## src/rtl/id_hazard_ctl_pkg.sv

```systemverilog
// Shared types for the ID-stage hazard controller: register index width,
// scoreboard slot layout and controller state encoding.
package id_hazard_ctl_pkg;

    localparam int REG_IDX_W = 3;

    typedef struct packed {
        logic                 valid;
        logic [REG_IDX_W-1:0] dest;
        logic                 is_load;
    } sb_entry_t;

    typedef enum logic [1:0] {
        ST_RUN   = 2'b00,
        ST_DRAIN = 2'b01,
        ST_HALT  = 2'b10
    } ctl_state_t;

endpackage

```

## src/rtl/hazard_scoreboard.sv

```systemverilog
// Destination shift register (EX, MEM, WB) with per-slot source compares.
// Slot 0 is EX; the last slot is WB.
module hazard_scoreboard
    import id_hazard_ctl_pkg::*;
#(
    parameter int NUM_SLOTS = 3,
    parameter bit WB_BYPASS = 1'b1
) (
    input  logic                 clk,
    input  logic                 rst,
    input  logic                 hold,
    input  logic                 bubble,
    input  sb_entry_t            new_entry,
    input  logic [REG_IDX_W-1:0] rs,
    input  logic                 rs_used,
    input  logic [REG_IDX_W-1:0] rt,
    input  logic                 rt_used,
    output logic                 match
);

    sb_entry_t              slots_reg [NUM_SLOTS];
    logic [NUM_SLOTS-1:0]   slot_hit;

    always_ff @(posedge clk) begin
        if (!rst) begin
            for (int i = 0; i < NUM_SLOTS; i++) begin
                slots_reg[i] <= '0;
            end
        end else if (!hold) begin
            for (int i = NUM_SLOTS - 1; i > 0; i--) begin
                slots_reg[i] <= slots_reg[i-1];
            end
            slots_reg[0] <= bubble ? '0 : new_entry;
        end
    end

    genvar gi;
    generate
        for (gi = 0; gi < NUM_SLOTS; gi++) begin : g_cmp
            if (WB_BYPASS && (gi == NUM_SLOTS - 1)) begin : g_bypassed
                // Register file writes before it reads, so WB never conflicts.
                assign slot_hit[gi] = 1'b0;
            end else begin : g_checked
                assign slot_hit[gi] = slots_reg[gi].valid &&
                    ((rs_used && (rs == slots_reg[gi].dest)) ||
                     (rt_used && (rt == slots_reg[gi].dest)));
            end
        end
    endgenerate

    assign match = |slot_hit;

endmodule

```

## src/rtl/id_hazard_ctl.sv

```systemverilog
// Stall/flush control for IF/ID and ID/EX with RAW detection (no forwarding)
// and createdump halt draining.
module id_hazard_ctl
    import id_hazard_ctl_pkg::*;
#(
    parameter int NUM_SLOTS    = 3,
    parameter bit WB_BYPASS    = 1'b1,
    parameter int DRAIN_CYCLES = 3
) (
    input  logic                 clk,
    input  logic                 rst,
    input  logic                 id_valid,
    input  logic [REG_IDX_W-1:0] id_rs,
    input  logic                 id_rs_used,
    input  logic [REG_IDX_W-1:0] id_rt,
    input  logic                 id_rt_used,
    input  logic [REG_IDX_W-1:0] id_rd,
    input  logic                 id_reg_write,
    input  logic                 id_memRead,
    input  logic                 id_createdump,
    input  logic                 ex_branch_taken,
    input  logic                 mem_stall,
    output logic                 if_stall,
    output logic                 id_stall,
    output logic                 ifid_flush,
    output logic                 idex_flush,
    output logic                 halt,
    output logic [15:0]          stall_count
);

    localparam int DRAIN_W = $clog2(DRAIN_CYCLES) + 1;

    ctl_state_t         state_reg, state_next;
    logic [DRAIN_W-1:0] drain_cnt_reg, drain_cnt_next;
    logic [15:0]        stall_count_reg, stall_count_next;

    logic      sb_hold, sb_bubble, sb_match, hazard;
    sb_entry_t sb_new;

    assign sb_new = '{valid: id_valid && id_reg_write, dest: id_rd, is_load: id_memRead};

    hazard_scoreboard #(
        .NUM_SLOTS (NUM_SLOTS),
        .WB_BYPASS (WB_BYPASS)
    ) u_scoreboard (
        .clk       (clk),
        .rst       (rst),
        .hold      (sb_hold),
        .bubble    (sb_bubble),
        .new_entry (sb_new),
        .rs        (id_rs),
        .rs_used   (id_rs_used),
        .rt        (id_rt),
        .rt_used   (id_rt_used),
        .match     (sb_match)
    );

    assign hazard = id_valid && (state_reg == ST_RUN) && sb_match;

    always_comb begin
        if_stall         = 1'b0;
        ifid_flush       = 1'b0;
        idex_flush       = 1'b0;
        halt             = 1'b0;
        sb_hold          = 1'b0;
        sb_bubble        = 1'b1;
        state_next       = state_reg;
        drain_cnt_next   = drain_cnt_reg;
        stall_count_next = stall_count_reg;

        // Outputs stay quiet while reset is asserted, whatever the inputs do.
        if (rst) begin
            unique case (state_reg)
                ST_RUN: begin
                    if (mem_stall) begin
                        if_stall = 1'b1;
                        sb_hold  = 1'b1;
                    end else if (ex_branch_taken) begin
                        ifid_flush = 1'b1;
                        idex_flush = 1'b1;
                    end else if (hazard) begin
                        if_stall   = 1'b1;
                        idex_flush = 1'b1;
                        if (stall_count_reg != 16'hFFFF) begin
                            stall_count_next = stall_count_reg + 16'd1;
                        end
                    end else begin
                        sb_bubble = 1'b0;
                        if (id_valid && id_createdump) begin
                            state_next     = ST_DRAIN;
                            drain_cnt_next = '0;
                        end
                    end
                end
                ST_DRAIN: begin
                    if_stall = 1'b1;
                    if (mem_stall) begin
                        sb_hold = 1'b1;
                    end else begin
                        idex_flush     = 1'b1;
                        drain_cnt_next = drain_cnt_reg + 1'b1;
                        if (drain_cnt_reg == DRAIN_W'(DRAIN_CYCLES - 1)) begin
                            state_next = ST_HALT;
                        end
                    end
                end
                ST_HALT: begin
                    if_stall = 1'b1;
                    halt     = 1'b1;
                end
                default: begin
                    state_next = ST_RUN;
                end
            endcase
        end
    end

    always_ff @(posedge clk) begin
        if (!rst) begin
            state_reg       <= ST_RUN;
            drain_cnt_reg   <= '0;
            stall_count_reg <= '0;
        end else begin
            state_reg       <= state_next;
            drain_cnt_reg   <= drain_cnt_next;
            stall_count_reg <= stall_count_next;
        end
    end

    assign id_stall    = if_stall;
    assign stall_count = rst ? stall_count_reg : 16'd0;

endmodule

```

## config.mk

```make
export PLATFORM = asap7
export DESIGN_NAME = id_hazard_ctl
export DESIGN_NICKNAME = d
export VERILOG_FILES = /design/src/rtl/id_hazard_ctl_pkg.sv /design/src/rtl/hazard_scoreboard.sv /design/src/rtl/id_hazard_ctl.sv
export SDC_FILE = /design/constraint.sdc
export NUM_CORES = 1
export LEC_CHECK = 0
export ABC_AREA = 1
export BUFFER_PORTS_ARGS = -buffer_cell BUFx2_ASAP7_75t_R
export CORE_UTILIZATION = 60
export CORNER = BC
export CTS_BUF_LIST = BUFx4_ASAP7_75t_R
export DETAILED_ROUTE_END_ITERATION = 16
export MAX_ROUTING_LAYER = M5
export PLACE_DENSITY = 0.85
export SYNTH_ARGS = -nofsm -noshare
export SYNTH_HDL_FRONTEND = slang
export SYNTH_SLANG_ARGS = --single-unit
```

## constraint.sdc

```tcl
# times in ps, capacitances in fF
create_clock -name clk -period 390 [get_ports clk]
set_clock_uncertainty 5 [all_clocks]
set_input_delay 58.5 -clock clk [delete_from_list [all_inputs] [get_ports clk]]
set_output_delay 58.5 -clock clk [all_outputs]
set_load 0.5 [all_outputs]
```

==> Word level (Yosys, flattened, before mapping) <==
Memories as Yosys holds them, arrays and structs flattened.
Cells that the tools add are included.
Widths: inputs -> output; s select.
{ "totals": {"reg_bits": 21, "mem_bits_rw": 15, "in_bits": 19, "output_inout_bits": 21, "word_cells": 90, "memories": 1} }
{ "memory_table": {"columns": ["name", "depth", "width", "rd", "rd_ports_with_merged_regs", "wr", "line_no", "source"], "rows": [
  ["u_scoreboard.slots_reg", 3, 5, 2, 0, 3, "hazard_scoreboard.sv:21", "sb_entry_t slots_reg [NUM_SLOTS];"]
]} }
{ "classes": {"add_sub_neg": 2, "n_eq_ne": 14, "muxes": 44, "bitwise_logic": 6, "reduce_logical": 20} }
{ "op_table": {"columns": ["cell", "count"], "rows": [
  ["$mux 1", 24],
  ["$mux 5", 4],
  ["$add 16x1->16 const B", 1],
  ["$mux 16", 1],
  ["$ne 16x16->1 const B", 1],
  ["$mux 3", 5],
  ["$eq 3x3->1", 4],
  ["$mux 2", 6],
  ["$logic_and 1x1->1", 10],
  ["$ne 2x2->1 const B", 5],
  ["$reduce_and 7->1", 1],
  ["$pmux 2 s3", 1],
  ["$pmux 3 s2", 1],
  ["$reduce_and 6->1", 1],
  ["$reduce_or 2->1", 3],
  ["$reduce_and 5->1", 1],
  ["$pmux 1 s2", 2],
  ["$add 3x1->3 const B", 1],
  ["$eq 3x2->1 const B", 1],
  ["$not 1->1", 3],
  ["$or 1x1->1", 3],
  ["$eq 2x1->1 const B", 1],
  ["$eq 2x2->1 const B", 1],
  ["$logic_not 2->1", 1],
  ["3 further kinds", 4]
]} }

==> Longest topological paths before layout <==
An unclocked memory read counts as a cell.
{ "depth": {"depth_word": 14, "depth_mapped": 12, "mapped_depth_nobuf": 11} }

==> Modules after synthesis <==
A second synthesis with hierarchy kept.
{ "hier_totals": {"hier_cells": 274, "hier_area_um2": 31.624} }
{ "by_module_without_submodules": {"columns": ["module", "instances", "cells_per_inst", "area_per_inst_um2", "seq_area_each_um2"], "rows": [
  ["id_hazard_ctl", 1, 211, 23.867, 6.124],
  ["hazard_scoreboard", 1, 63, 7.757, 2.333]
]} }

==> Worst setup path before layout <==
Ideal clock, no wire load.
{ "synth_timing": {"path_kind": "in2out", "startpoint": "input id_rt[1]", "endpoint": "output if_stall", "t_arrival_ps": 177.9, "t_required_ps": 326.5, "setup_slack_ps": 148.6, "path_stages": 10, "path_buffers": 2, "cell_sequence": "BUFx2 INVx1 AOI21x1 NAND2x1 NOR2x1 OAI21x1 AOI21x1 AO21x1 AND3x1 BUFx2"} }
{ "synth_via": {"elab_chain_cells": 11, "word_cells_on_any_way": 15, "classes_between": "eq/ne: 2; mux: 5; reduce/logical: 8"} }
{ "synth_lines": {"columns": ["item", "line_no", "source"], "rows": [
  ["start, declared", "id_hazard_ctl.sv:15", "input logic [REG_IDX_W-1:0] id_rt,"],
  ["$eq 3x3->1", "hazard_scoreboard.sv:46", "(rt_used && (rt == slots_reg[gi].dest)));"],
  ["$logic_and 1x1->1", "hazard_scoreboard.sv:46", null],
  ["$logic_or 1x1->1", "hazard_scoreboard.sv:45", "((rs_used && (rs == slots_reg[gi].dest)) ||"],
  ["$logic_and 1x1->1", "hazard_scoreboard.sv:44", "assign slot_hit[gi] = slots_reg[gi].valid &&"],
  ["$reduce_or 2->1 *", "hazard_scoreboard.sv:51", "assign match = |slot_hit;"],
  ["$logic_and 1x1->1 *", "id_hazard_ctl.sv:58", "assign hazard = id_valid && (state_reg == ST_RUN) && sb_match;"],
  ["$mux 1 *", "id_hazard_ctl.sv:81", "end else if (hazard) begin"],
  ["$mux 1 *", "id_hazard_ctl.sv:78", "end else if (ex_branch_taken) begin"],
  ["$mux 1 *", "id_hazard_ctl.sv:75", "if (mem_stall) begin"],
  ["$pmux 1 s2 *", "id_hazard_ctl.sv:73", "unique case (state_reg)"],
  ["$mux 1 *", "id_hazard_ctl.sv:72", "if (rst) begin"],
  ["end, declared", "id_hazard_ctl.sv:23", "output logic if_stall,"]
]} }
Mark *: on every way between the ends. The rest lies on a longest branch, timed or not.

==> flow_metrics.env <==
export IMPL_drt_m2_wl_um=200
export IMPL_yosysWarningCount=1
export IMPL_avgSynthCellArea_um2=0.116
export IMPL_hold_viol=0
export IMPL_fin_util_pct=70.0
export IMPL_timing_hold_ws_ps=26.0
export IMPL_wl_m4_um=39
export IMPL_dr_wl_m3_um=263
export IMPL_synth_nets=302
export IMPL_grt_usage_pct=10.2
export IMPL_async_reset_ff_share_pct=0
export IMPL_postCtsResizedCells=0
export IMPL_initial_core_util_pct=61.5
export IMPL_htree_levels=2
export IMPL_slowest_delay_ps=58
export IMPL_clkPwrFrac_pct=33.3
export IMPL_syn_inst=283
export IMPL_fillers=317
export IMPL_grt_pass1_wl_um=900
export IMPL_status="completed"
export IMPL_fin_nets=340
export IMPL_die_w_um=9.41
export IMPL_ys_ff_latch=29
export IMPL_drc=0
export IMPL_final_area_um2=37.5
export IMPL_reg2reg_from="stall_count_reg[0]"
export IMPL_r2r_slack_ps=140
export IMPL_leakage_uw=0.0225
export IMPL_worst_setup_path_type="reg -> out"
export IMPL_ys_top_cells_by_area="DFFHQNx1 (26%), NOR2x1 (13%), NAND2x1 (10%)"
export IMPL_drive_above_1_share_pct=25.5
export IMPL_clk_pin_slew_ps=16
export IMPL_viasPerCell=6.07
export IMPL_ys_seq_area_share_pct=25.7
export IMPL_grt_ovfl_total=0
export IMPL_worstPathArrival_ps=222
export IMPL_post_place_cells=368
export IMPL_cp_start_kind="flop"
export IMPL_clockBufferDepth=2
export IMPL_worstPathCellList="INVx1, NAND2x1, NAND3x1, NOR2x1, OAI21x1, AOI21x1, AO21x1, AND3x1, BUFx2"
export IMPL_place_gp_congestion=0.592
export IMPL_totalNegativeSetupSlack_ps=0
export IMPL_routed_top_layer="M5"
export IMPL_die_area_um2=88.5
export IMPL_vias=2281
export IMPL_end_kind="output pin"
export IMPL_root_buffer="BUFx4"
export IMPL_syn_cell_area_um2=33.0
export IMPL_synth_cell_types=26
export IMPL_seqPwrFrac_pct=50.3
export IMPL_cp_max_fo=6
export IMPL_layoutNonFillerInstCount=376
export IMPL_antenna_left=0
export IMPL_r2r_end="stall_count_reg[12]"
export IMPL_wl_um=529
export IMPL_tritoncts="built"
export IMPL_synth_ff_type="DFFHQNx1"
export IMPL_fp_coreArea_um2=53.5
export IMPL_io_pins=40
export IMPL_worst_ep_required_time_ps=327
export IMPL_die_h_um=9.41
export IMPL_syn_to_final_growth_pct=13.7
export IMPL_powerDensity_nw_per_um2=6120
export IMPL_drt_first_pass_iters=3
export IMPL_cts_buffers=5
export IMPL_ir_drop_v=0.00141
export IMPL_grt_max_degree=18
export IMPL_rsz0062_at_grt="false"
export IMPL_largest_register_ffs=16
export IMPL_synth_top_area_share_pct=25.7
export IMPL_worstHoldStart="id_rd[1]"
export IMPL_clock_sinks=29
export IMPL_comb_power_share_pct=16.4
export IMPL_switching_power_uw=66.2
export IMPL_r2r_cells=9
export IMPL_tightest_slew_ps=126
export IMPL_ys_top_cells_by_count="NOR2x1 (49), INVx1 (46), NAND2x1 (39)"
export IMPL_insertion_delay_ps=41
export IMPL_grt_pass1_vias=2231
export IMPL_hold_buffers=0
export IMPL_intPower_uw=163
export IMPL_row_count=27
export IMPL_whs_path_depth=2
export IMPL_min_path_type="in -> reg"
export IMPL_min_to="u_scoreboard.slots_reg[0][2]"
export IMPL_first_iter_violations=14
export IMPL_finalCritPeriodShare_pct=73.3
export IMPL_clock_fmax_ghz=3.50
export IMPL_yosysTopAreaCell="DFFHQNx1"
export IMPL_wl_per_cell_um=1.41
export IMPL_fin_crit_ps=286
export IMPL_cap_violations=0
export IMPL_place_area_um2=36.8
export IMPL_swShare_pct=28.9
export IMPL_place_hpwl_um=431
export IMPL_setup_viol=0
export IMPL_cts_setup_buffers=0
export IMPL_numPortBuffers=38
export IMPL_yosysMostFrequentCell="NOR2x1"
export IMPL_max_slew_margin_rel_pct=60.6
export IMPL_crit_path_top_delay_cell="DFFHQNx1"
export IMPL_n_antenna_cell=0
export IMPL_slew_violations=0
layer usage:
| layer | vias to the layer above | track usage (%) |
|---|---|---|
| M6 | 0 | - |
| M1 | 966 | - |
| M2 | 1184 | 15.4 |
| M7 | - | - |
| M5 | 0 | 3.16 |
| M3 | 103 | 16.6 |
| M4 | 28 | 2.75 |
placed cells by master (no fill, tap or decap), drive strengths merged, types with 2 or more instances in the layout:
| cell type | instances |
|---|---|
| NOR2 | 51 |
| INV | 49 |
| BUF | 44 |
| NAND2 | 41 |
| DFFHQN | 29 |
| AOI21 | 24 |
| XOR2 | 18 |
| OAI21 | 16 |
| AND3 | 10 |
| AO21 | 8 |
| NAND3 | 8 |
| OA21 | 4 |
| AND2 | 4 |
| AO22 | 4 |
| AO32 | 4 |
| NOR3 | 3 |
| XNOR2 | 2 |
critical path, delay by kind of cell, from the launching register on:
family	cells	cell delay, ps
buffers and inverters	2	32
AO/OA/AOI/OAI	3	37
flip-flops	1	58
AND/OR/NAND/NOR	4	53
metrics by stage:
stage / power, µW / setup slack (ps)
floorplan: 148 / 149
global placement: 157 / 120
detailed placement: 157 / 120
CTS: 230 / 105
global route: 235 / 95.7
finish: 229 / 104
cell families after synthesis:
group / synth area share [%]
buffers and inverters: 8.14
XOR/XNOR: 9.73
flip-flops: 25.7
AO/OA/AOI/OAI: 20.9
AND/OR/NAND/NOR: 35.6
layout make-up:
cell class	count	area, µm²	area share (%)
multi-input cells	200	21.8	58.2
flip-flops and latches	29	8.46	22.6
repair buffers	39	2.92	7.79
inverters	46	2.01	5.37
well taps	54	1.57	4.20
clock buffers	5	0.510	1.36
clock inverters	3	0.175	0.467
how the worst max path moves through the flow:
| stage | startpoint | endpoint | slack (ps) | cells after the start |
|---|---|---|---|---|
| 2_1_floorplan | id_rt[1] | if_stall | 149 | 10 |
| 3_3_place_gp | rst | stall_count[5] | 120 | 5 |
| 3_5_place_dp | rst | stall_count[5] | 120 | 5 |
| 4_1_cts | u_scoreboard.slots_reg[0][1] | if_stall | 105 | 9 |
| 5_1_grt | u_scoreboard.slots_reg[0][1] | id_stall | 96 | 9 |
| 6_report | u_scoreboard.slots_reg[0][1] | if_stall | 104 | 9 |
power by group through the flow:
stage | registers, µW | logic, µW | clock network [µW]
CTS | 115 | 37.8 | 76.6
detailed placement | 119 | 37.7 | 0
floorplan | 119 | 29.5 | 0
global route | 115 | 39.4 | 80.1
global placement | 119 | 37.4 | 0
finish | 115 | 37.7 | 76.3
Note: power is estimated with default switching activity, not from simulation.
